[config.mk]
export PLATFORM = asap7
export DESIGN_NAME = uart_apb_bridge
export DESIGN_NICKNAME = d
export VERILOG_FILES = /design/src/rtl/uart_apb_bridge.sv
export SDC_FILE = /design/constraint.sdc
export NUM_CORES = 1
export LEC_CHECK = 0
export BUFFER_PORTS_ARGS = -buffer_cell BUFx2_ASAP7_75t_R
export CELL_PAD_IN_SITES_DETAIL_PLACEMENT = 0
export CELL_PAD_IN_SITES_GLOBAL_PLACEMENT = 2
export CORE_ASPECT_RATIO = 1.75
export CORE_MARGIN = 1
export CORE_UTILIZATION = 26
export CORNER = BC
export CTS_CLUSTER_SIZE = 20
export DETAILED_ROUTE_END_ITERATION = 10
export PLACE_DENSITY_LB_ADDON = 0.1
export RECOVER_POWER = 100
export SETUP_SLACK_MARGIN = 30.0
export SLEW_MARGIN = 15
export SYNTH_ARGS = -nofsm -noshare
export SYNTH_HDL_FRONTEND = slang
export SYNTH_SLANG_ARGS = --single-unit
[constraint.sdc]
# times in ps, capacitances in fF
create_clock -name clk -period 220 [get_ports clk]
set_input_delay 44 -clock clk [delete_from_list [all_inputs] [get_ports clk]]
set_output_delay 44 -clock clk [all_outputs]
set_load 5 [all_outputs]
[src/rtl/uart_apb_bridge.sv]
// APB3 slave bridging 32-bit bus transfers onto the UART 8-bit strobe register
// port, with address-error responses and a masked, registered interrupt merge.
module uart_apb_bridge #(
  parameter logic [15:0] UART_LAST     = 16'h0020,
  parameter logic [15:0] IRQ_EN_ADDR   = 16'h0040,
  parameter logic [15:0] IRQ_STAT_ADDR = 16'h0044
) (
  input  logic        clk,
  input  logic        reset_n,
  input  logic        psel,
  input  logic        penable,
  input  logic        pwrite,
  input  logic [31:0] paddr,
  input  logic [31:0] pwdata,
  output logic [31:0] prdata,
  output logic        pready,
  output logic        pslverr,
  output logic [15:0] reg_addr,
  output logic        reg_cs_n,
  output logic        reg_wr_n,
  output logic        reg_rd_n,
  output logic [7:0]  reg_wdata,
  input  logic [7:0]  reg_rdata,
  input  logic        ri,
  input  logic        ti,
  output logic        irq
);

  localparam logic [1:0] S_IDLE    = 2'd0;
  localparam logic [1:0] S_STROBE  = 2'd1;
  localparam logic [1:0] S_CAPTURE = 2'd2;
  localparam logic [1:0] S_RESP    = 2'd3;

  logic [1:0]  state_q, state_d;
  logic [15:0] addr_q, addr_d;
  logic [7:0]  wdata_q, wdata_d;
  logic        write_q, write_d;
  logic        err_q, err_d;
  logic        local_q, local_d;
  logic        cs_n_q, cs_n_d;
  logic        wr_n_q, wr_n_d;
  logic        rd_n_q, rd_n_d;
  logic [7:0]  rdata_q, rdata_d;
  logic [1:0]  irq_en_q, irq_en_d;
  logic        irq_q, irq_d;

  logic        setup;
  logic        dec_local;
  logic        dec_err;
  logic        unused_bits;

  assign unused_bits = ^{paddr[31:16], pwdata[31:8]};

  assign setup     = psel & ~penable;
  assign dec_local = (paddr[15:0] == IRQ_EN_ADDR) || (paddr[15:0] == IRQ_STAT_ADDR);
  assign dec_err   = (paddr[1:0] != 2'b00) || ((paddr[15:0] > UART_LAST) && !dec_local);

  always_comb begin
    state_d  = state_q;
    addr_d   = addr_q;
    wdata_d  = wdata_q;
    write_d  = write_q;
    err_d    = err_q;
    local_d  = local_q;
    irq_en_d = irq_en_q;
    cs_n_d   = 1'b1;
    wr_n_d   = 1'b1;
    rd_n_d   = 1'b1;
    rdata_d  = 8'h00;
    irq_d    = |({ti, ri} & irq_en_q);
    case (state_q)
      S_IDLE: begin
        if (setup) begin
          addr_d  = paddr[15:0];
          wdata_d = pwdata[7:0];
          write_d = pwrite;
          err_d   = dec_err;
          local_d = dec_local & ~dec_err;
          state_d = dec_err ? S_RESP : S_STROBE;
          // Strobes are registered, so they are launched here to be low in STROBE.
          if (!dec_err && !dec_local) begin
            cs_n_d = 1'b0;
            wr_n_d = ~pwrite;
            rd_n_d = pwrite;
          end
        end
      end
      S_STROBE: begin
        if (local_q && write_q && (addr_q == IRQ_EN_ADDR)) begin
          irq_en_d = wdata_q[1:0];
        end
        state_d = S_CAPTURE;
      end
      S_CAPTURE: begin
        if (!write_q) begin
          if (!local_q) begin
            rdata_d = reg_rdata;
          end else if (addr_q == IRQ_EN_ADDR) begin
            rdata_d = {6'b0, irq_en_q};
          end else begin
            rdata_d = {6'b0, ti, ri};
          end
        end
        state_d = S_RESP;
      end
      default: begin
        state_d = S_IDLE;
      end
    endcase
  end

  always_ff @(posedge clk or negedge reset_n) begin
    if (!reset_n) begin
      state_q  <= S_IDLE;
      addr_q   <= 16'h0000;
      wdata_q  <= 8'h00;
      write_q  <= 1'b0;
      err_q    <= 1'b0;
      local_q  <= 1'b0;
      cs_n_q   <= 1'b1;
      wr_n_q   <= 1'b1;
      rd_n_q   <= 1'b1;
      rdata_q  <= 8'h00;
      irq_en_q <= 2'b00;
      irq_q    <= 1'b0;
    end else begin
      state_q  <= state_d;
      addr_q   <= addr_d;
      wdata_q  <= wdata_d;
      write_q  <= write_d;
      err_q    <= err_d;
      local_q  <= local_d;
      cs_n_q   <= cs_n_d;
      wr_n_q   <= wr_n_d;
      rd_n_q   <= rd_n_d;
      rdata_q  <= rdata_d;
      irq_en_q <= irq_en_d;
      irq_q    <= irq_d;
    end
  end

  assign pready    = (state_q == S_RESP);
  assign pslverr   = pready & err_q;
  assign prdata    = {24'h000000, rdata_q};
  assign reg_addr  = addr_q;
  assign reg_wdata = wdata_q;
  assign reg_cs_n  = cs_n_q;
  assign reg_wr_n  = wr_n_q;
  assign reg_rd_n  = rd_n_q;
  assign irq       = irq_q;

endmodule

### Word-level counts from Yosys, hierarchy flattened

Index checks and enable logic that the tools add are counted.

* $lt $le $gt $ge: 1
* bitwise operators: 7
* eq/ne operators: 7
* reduce and logical (&&, ||, !) cells: 13
* multiplexer cells: 16

Operators by type and width (count)
* $eq 16x7->1 const B: 3
* $mux 8: 3
* $gt 16x6->1 const B: 1
* $mux 1: 9
* $mux 2: 3
* $pmux 2 s3: 1
* $eq 2x2->1 const B: 2
* $logic_and 1x1->1: 4
* $reduce_and 2->1: 2
* $and 1x1->1: 3
* $not 1->1: 3
* $and 2x2->2: 1
* $eq 2x1->1 const B: 1
* $logic_not 1->1: 2
* $logic_not 2->1: 1
* $logic_or 1x1->1: 2
* $ne 2x2->1 const B: 1
* $reduce_bool 2->1: 1
* $reduce_or 2->1: 1

* register bits after elaboration: 43
* bits of input ports: 79
* word-level logic and storage cells: 56

### Longest topological paths before layout

* word-level depth: 10
* mapped depth: 7

### Worst setup path before layout

Ideal clock, no wire load.

* path type: input to register
* start: input paddr[0]
* end: register rd_n_q, in the netlist reg_rd_n
* slack: 43.3 ps
* stages on the path: 5
* arrival: 171.6 ps
* setup time: 5.2 ps
* buffers on the path: 0
* cells stage by stage: OR5x1 -> OR3x1 -> AND2x2 -> OR4x2 -> OR2x2

* cells in the longest elaborated chain, start to end: 10

Ends and longest elaborated chain
* start, declared: RTL line 13 `input logic [31:0] paddr,`
* branches (longest 6 deep; another with $gt 16x6->1)
* $logic_and 1x1->1 *: RTL line 81 `if (!dec_err && !dec_local) begin`
* $mux 1 *: RTL line 81
* $mux 1 *: RTL line 73 `if (setup) begin`
* $mux 1 *: RTL line 71 `case (state_q)`
* via rd_n_d: RTL line 42 `logic rd_n_q, rd_n_d;`
* end signal, assigned: RTL line 135 `rd_n_q <= rd_n_d;`
* end, declared: RTL line 42

Mark *: on every way through the listed nets, which the timed path passes.
A chain may end at the register's enable or synchronous reset.

### Final worst setup path

* start: register state_q[0]
* end: register wdata_q[7], in the netlist reg_wdata[7]

* cells in the longest elaborated chain, start to end: 2

Ends and longest elaborated chain
* start, declared: RTL line 34 `logic [1:0] state_q, state_d;`
* start signal, assigned: RTL line 127 `state_q <= state_d;`
* $logic_not 2->1: RTL line 71
* $reduce_and 2->1 (no line)
* end signal, assigned: RTL line 129 `wdata_q <= wdata_d;`
* end, declared: RTL line 36 `logic [7:0] wdata_q, wdata_d;`

No other way between the ends.

==> reports/qor.json <==
{
  "run_status": {
    "result_of_the_run": "finished clean"
  },
  "floorplanning": {
    "starting_density_of_the_core_pct": 26.7,
    "die_width_um": 10.2,
    "overall_die_height_um": 16.3,
    "core.rowCount": 52,
    "ioPinCount": 141,
    "die_area_um2": 167,
    "fp.coreArea_um2": 114
  },
  "layout": {
    "n_antenna_cell": 0,
    "num-nets-final": 430,
    "most_frequent_cells_in_the_layout": "BUFx2 (84), INVx1 (46), DFFASRHQNx1 (43), TIEHIx1 (43), AO21x1 (26)",
    "multi_input_area_um2": 9.83,
    "fin_area_um2": 41.1,
    "drive_gt1_share_pct": 37.5,
    "mostFrequentLayoutCell": "BUFx2",
    "filler_cells": 658,
    "area_growth_syn_to_layout_pct": 34.3,
    "register_area_um2": 16.3,
    "finish.utilization_pct": 35.9
  },
  "worst_setup_path": {
    "timing.critical_path.arrival_ps": 230,
    "setup.worst_path.end_class": "flip-flop",
    "crit_path_cell_trace": "BUFx2 -> INVx1 -> OR4x1 -> BUFx2 -> AND2x2 -> AO21x1",
    "r2r_slack_ps": 30,
    "timing.setup.critical_path_class": "reg -> reg",
    "worst_path_most_repeated_cell": "BUFx2",
    "worst_setup_path_start_kind": "flip-flop",
    "critPathMaxFanout": 17,
    "crit_slowest_cell": "DFFASRHQNx1",
    "required_ps": 260,
    "critical-path-max-stage-delay_ps": 52
  },
  "power": {
    "design_power_total_mw": 1.39,
    "leakagePower_nw": 18.1,
    "power.ir.vdd_worst_mv": 5.66,
    "powerDensity_nw_per_um2": 33800
  },
  "synth": {
    "synth_compound_gate_area_share_pct": 13.3,
    "post_synth_top_area_cell": "DFFASRHQNx1",
    "synth-seq-cells": 43,
    "largest_family_of_logic_cells_by_synthesized_area": "simple AND/OR/NAND/NOR gates",
    "syn-cell-area_um2": 30.6,
    "netlist.area_leader.share_pct": 53.3,
    "synth_seq_area_share_pct": 53.3,
    "netlist_instances": 228,
    "yosys_warnings": 1,
    "yosys.area_share.adder_pct": 0,
    "synth_area_per_cell_um2": 0.134,
    "netlist-cell-type-count": 22,
    "yosys.area_share.xor_xnor_pct": 0,
    "synthTopCellsByArea": "DFFASRHQNx1 (53%), BUFx2 (7.6%), AO21x1 (7.4%), AND2x2 (6.9%), INVx1 (6.6%)",
    "synth_simple_gate_area_share_pct": 18.8
  },
  "placed_design": {
    "placed_area_um2": 40.1,
    "routabilityCongestion": 0.512,
    "io_buffer_count": 76,
    "hpwl_um": 588
  },
  "route": {
    "drc": 0,
    "wl_per_cell_um": 1.59,
    "via_count": 2199,
    "drt-initial-drc-count": 50,
    "m4_wirelength_um": 77,
    "route.layer.m2.wl_um": 228,
    "detail_route.vias_per_cell": 4.82,
    "detailedRoute.firstPassIterationCount": 2,
    "antenna_left": 0,
    "routed_wl_m3_um": 371,
    "route.final.wire_length_um": 727
  },
  "sta": {
    "slew_violations": 0,
    "worst_hold_slack_after_final_layout_ps": 8.58,
    "report.final.hold_viol_count": 0,
    "finalCriticalPeriod_ps": 190,
    "slew-limit-headroom_pct": 70.0,
    "timing.clock.skew_ps": 2.10,
    "setup-violations-final": 0,
    "timing.final.crit_share_pct": 86.4,
    "max_frequency_ghz": 5.26,
    "measured_slew_at_the_worst_slew_check_pin_ps": 96.1,
    "grt_setup_unrepaired": "yes",
    "setup_tns_ps": 0
  },
  "min_path": {
    "timing.hold.worst.class": "in -> async"
  },
  "grt": {
    "grt_overflow_total": 0,
    "grt_start_max_net_pins": 27,
    "first_global_vias": 2273,
    "grtUsageTotal_pct": 5.60,
    "wire_length_of_the_first_global_routing_pass_mm": 1.13
  },
  "clock_network": {
    "tritoncts_num_sinks": 43,
    "tritoncts_clock_tree": "done",
    "cts_hold_buf": 0,
    "cts-buffers-inserted": 5,
    "clk-insertion-delay-late_ps": 43,
    "cts.path.max_buffers": 2,
    "clk_pin_slew_worst_paths_ps": 19,
    "cts-root-buf": "BUFx4",
    "cts_max_level": 2
  },
  "flow_run": {
    "maxCapViolations": 0
  }
}
[where the power goes]
| group | switching (mW) | internal [mW] |
|---|---|---|
| clock | 0.0950 | 0.0967 |
| combinational | 0.406 | 0.309 |
| sequential | 0.0561 | 0.426 |
[through the flow]
stage,std cells,setup WS (ps)
global route,456,23.1
detailed placement,446,18.9
global placement,446,19.3
finish,456,29.9
CTS,456,30.2
floorplan,293,43.3
[cells in the mapped netlist]
master        n
INVx1        46
DFFASRHQNx1  43
BUFx2        32
AO21x1       26
AND2x2       24
OA21x2       10
AND3x1        9
NOR2x1        7
AND4x1        5
OR2x2         4
OR3x1         4
OR4x1         4
AND5x1        2
AOI21x1       2
NAND2x1       2
OA211x2       2
AO22x1        1
AOI211x1      1
OR4x2         1
OR5x1         1
TIEHIx1       1
TIELOx1       1
[sequential cells by signal (all words and copies together), names as in the netlist]
signal	count
state_q	2
irq_en_q	2
err_q	1
reg_wdata	8
reg_cs_n	1
reg_rd_n	1
reg_wr_n	1
rdata_q	8
reg_addr	16
write_q	1
local_q	1
irq	1
[critical path: cells and delay by family (launching register included)]
| family | cells | cell delay [ps] |
|---|---|---|
| AO/OA/AOI/OAI | 1 | 16 |
| buffers and inverters | 3 | 62 |
| flip-flops | 1 | 52 |
| AND/OR/NAND/NOR | 2 | 54 |
[path summary, 6_finish.rpt]
path / depth (start not counted) / from / to
max in group asynchronous: 2 / reset_n / irq_en_q[0]$_DFFE_PN0P_
worst max-delay path: 6 / state_q[0]$_DFFE_PN0P_ / reg_wdata[7]$_DFFE_PN0P_
worst min register to register: 1 / err_q$_DFFE_PN0P_ / err_q$_DFFE_PN0P_
min in group clk: 2 / reg_rdata[4] / rdata_q[4]$_DFF_PN0_
worst min-delay path: 1 / reset_n / reg_wdata[6]$_DFFE_PN0P_
worst max register to register: 6 / state_q[0]$_DFFE_PN0P_ / reg_wdata[7]$_DFFE_PN0P_
[timing repair]
action                                  in CTS  in global routing
setup buffers                                2                  0
resized for setup                            1                  0
endpoints found under the setup margin       2                  1
[per-layer routing]
metal / vias to the layer above / part of all wire, % / GRT usage (%)
M7: - / 0 / 0
M6: 0 / 0 / 0
M5: 0 / 6.9 / 2.77
M4: 51 / 11 / 2.96
M3: 123 / 51 / 12.1
M2: 1155 / 31 / 9.50
M1: 870 / - / -
[layout make-up]
| type | instances | area share [%] |
|---|---|---|
| Multi-Input combinational cell | 105 | 23.9 |
| Tie cell | 67 | 7.14 |
| Timing Repair Buffer | 83 | 14.8 |
| Sequential cell | 43 | 39.7 |
| Clock buffer | 8 | 2.17 |
| Tap cell | 104 | 7.39 |
| Inverter | 46 | 4.90 |
[cells by family after synthesis]
| logic type | count (synthesis) |
|---|---|
| other | 2 |
| buffers and inverters | 78 |
| AND/OR/NAND/NOR | 63 |
| flip-flops | 43 |
| AO/OA/AOI/OAI | 42 |
No activity file was read; power rests on OpenSTA's default activity.
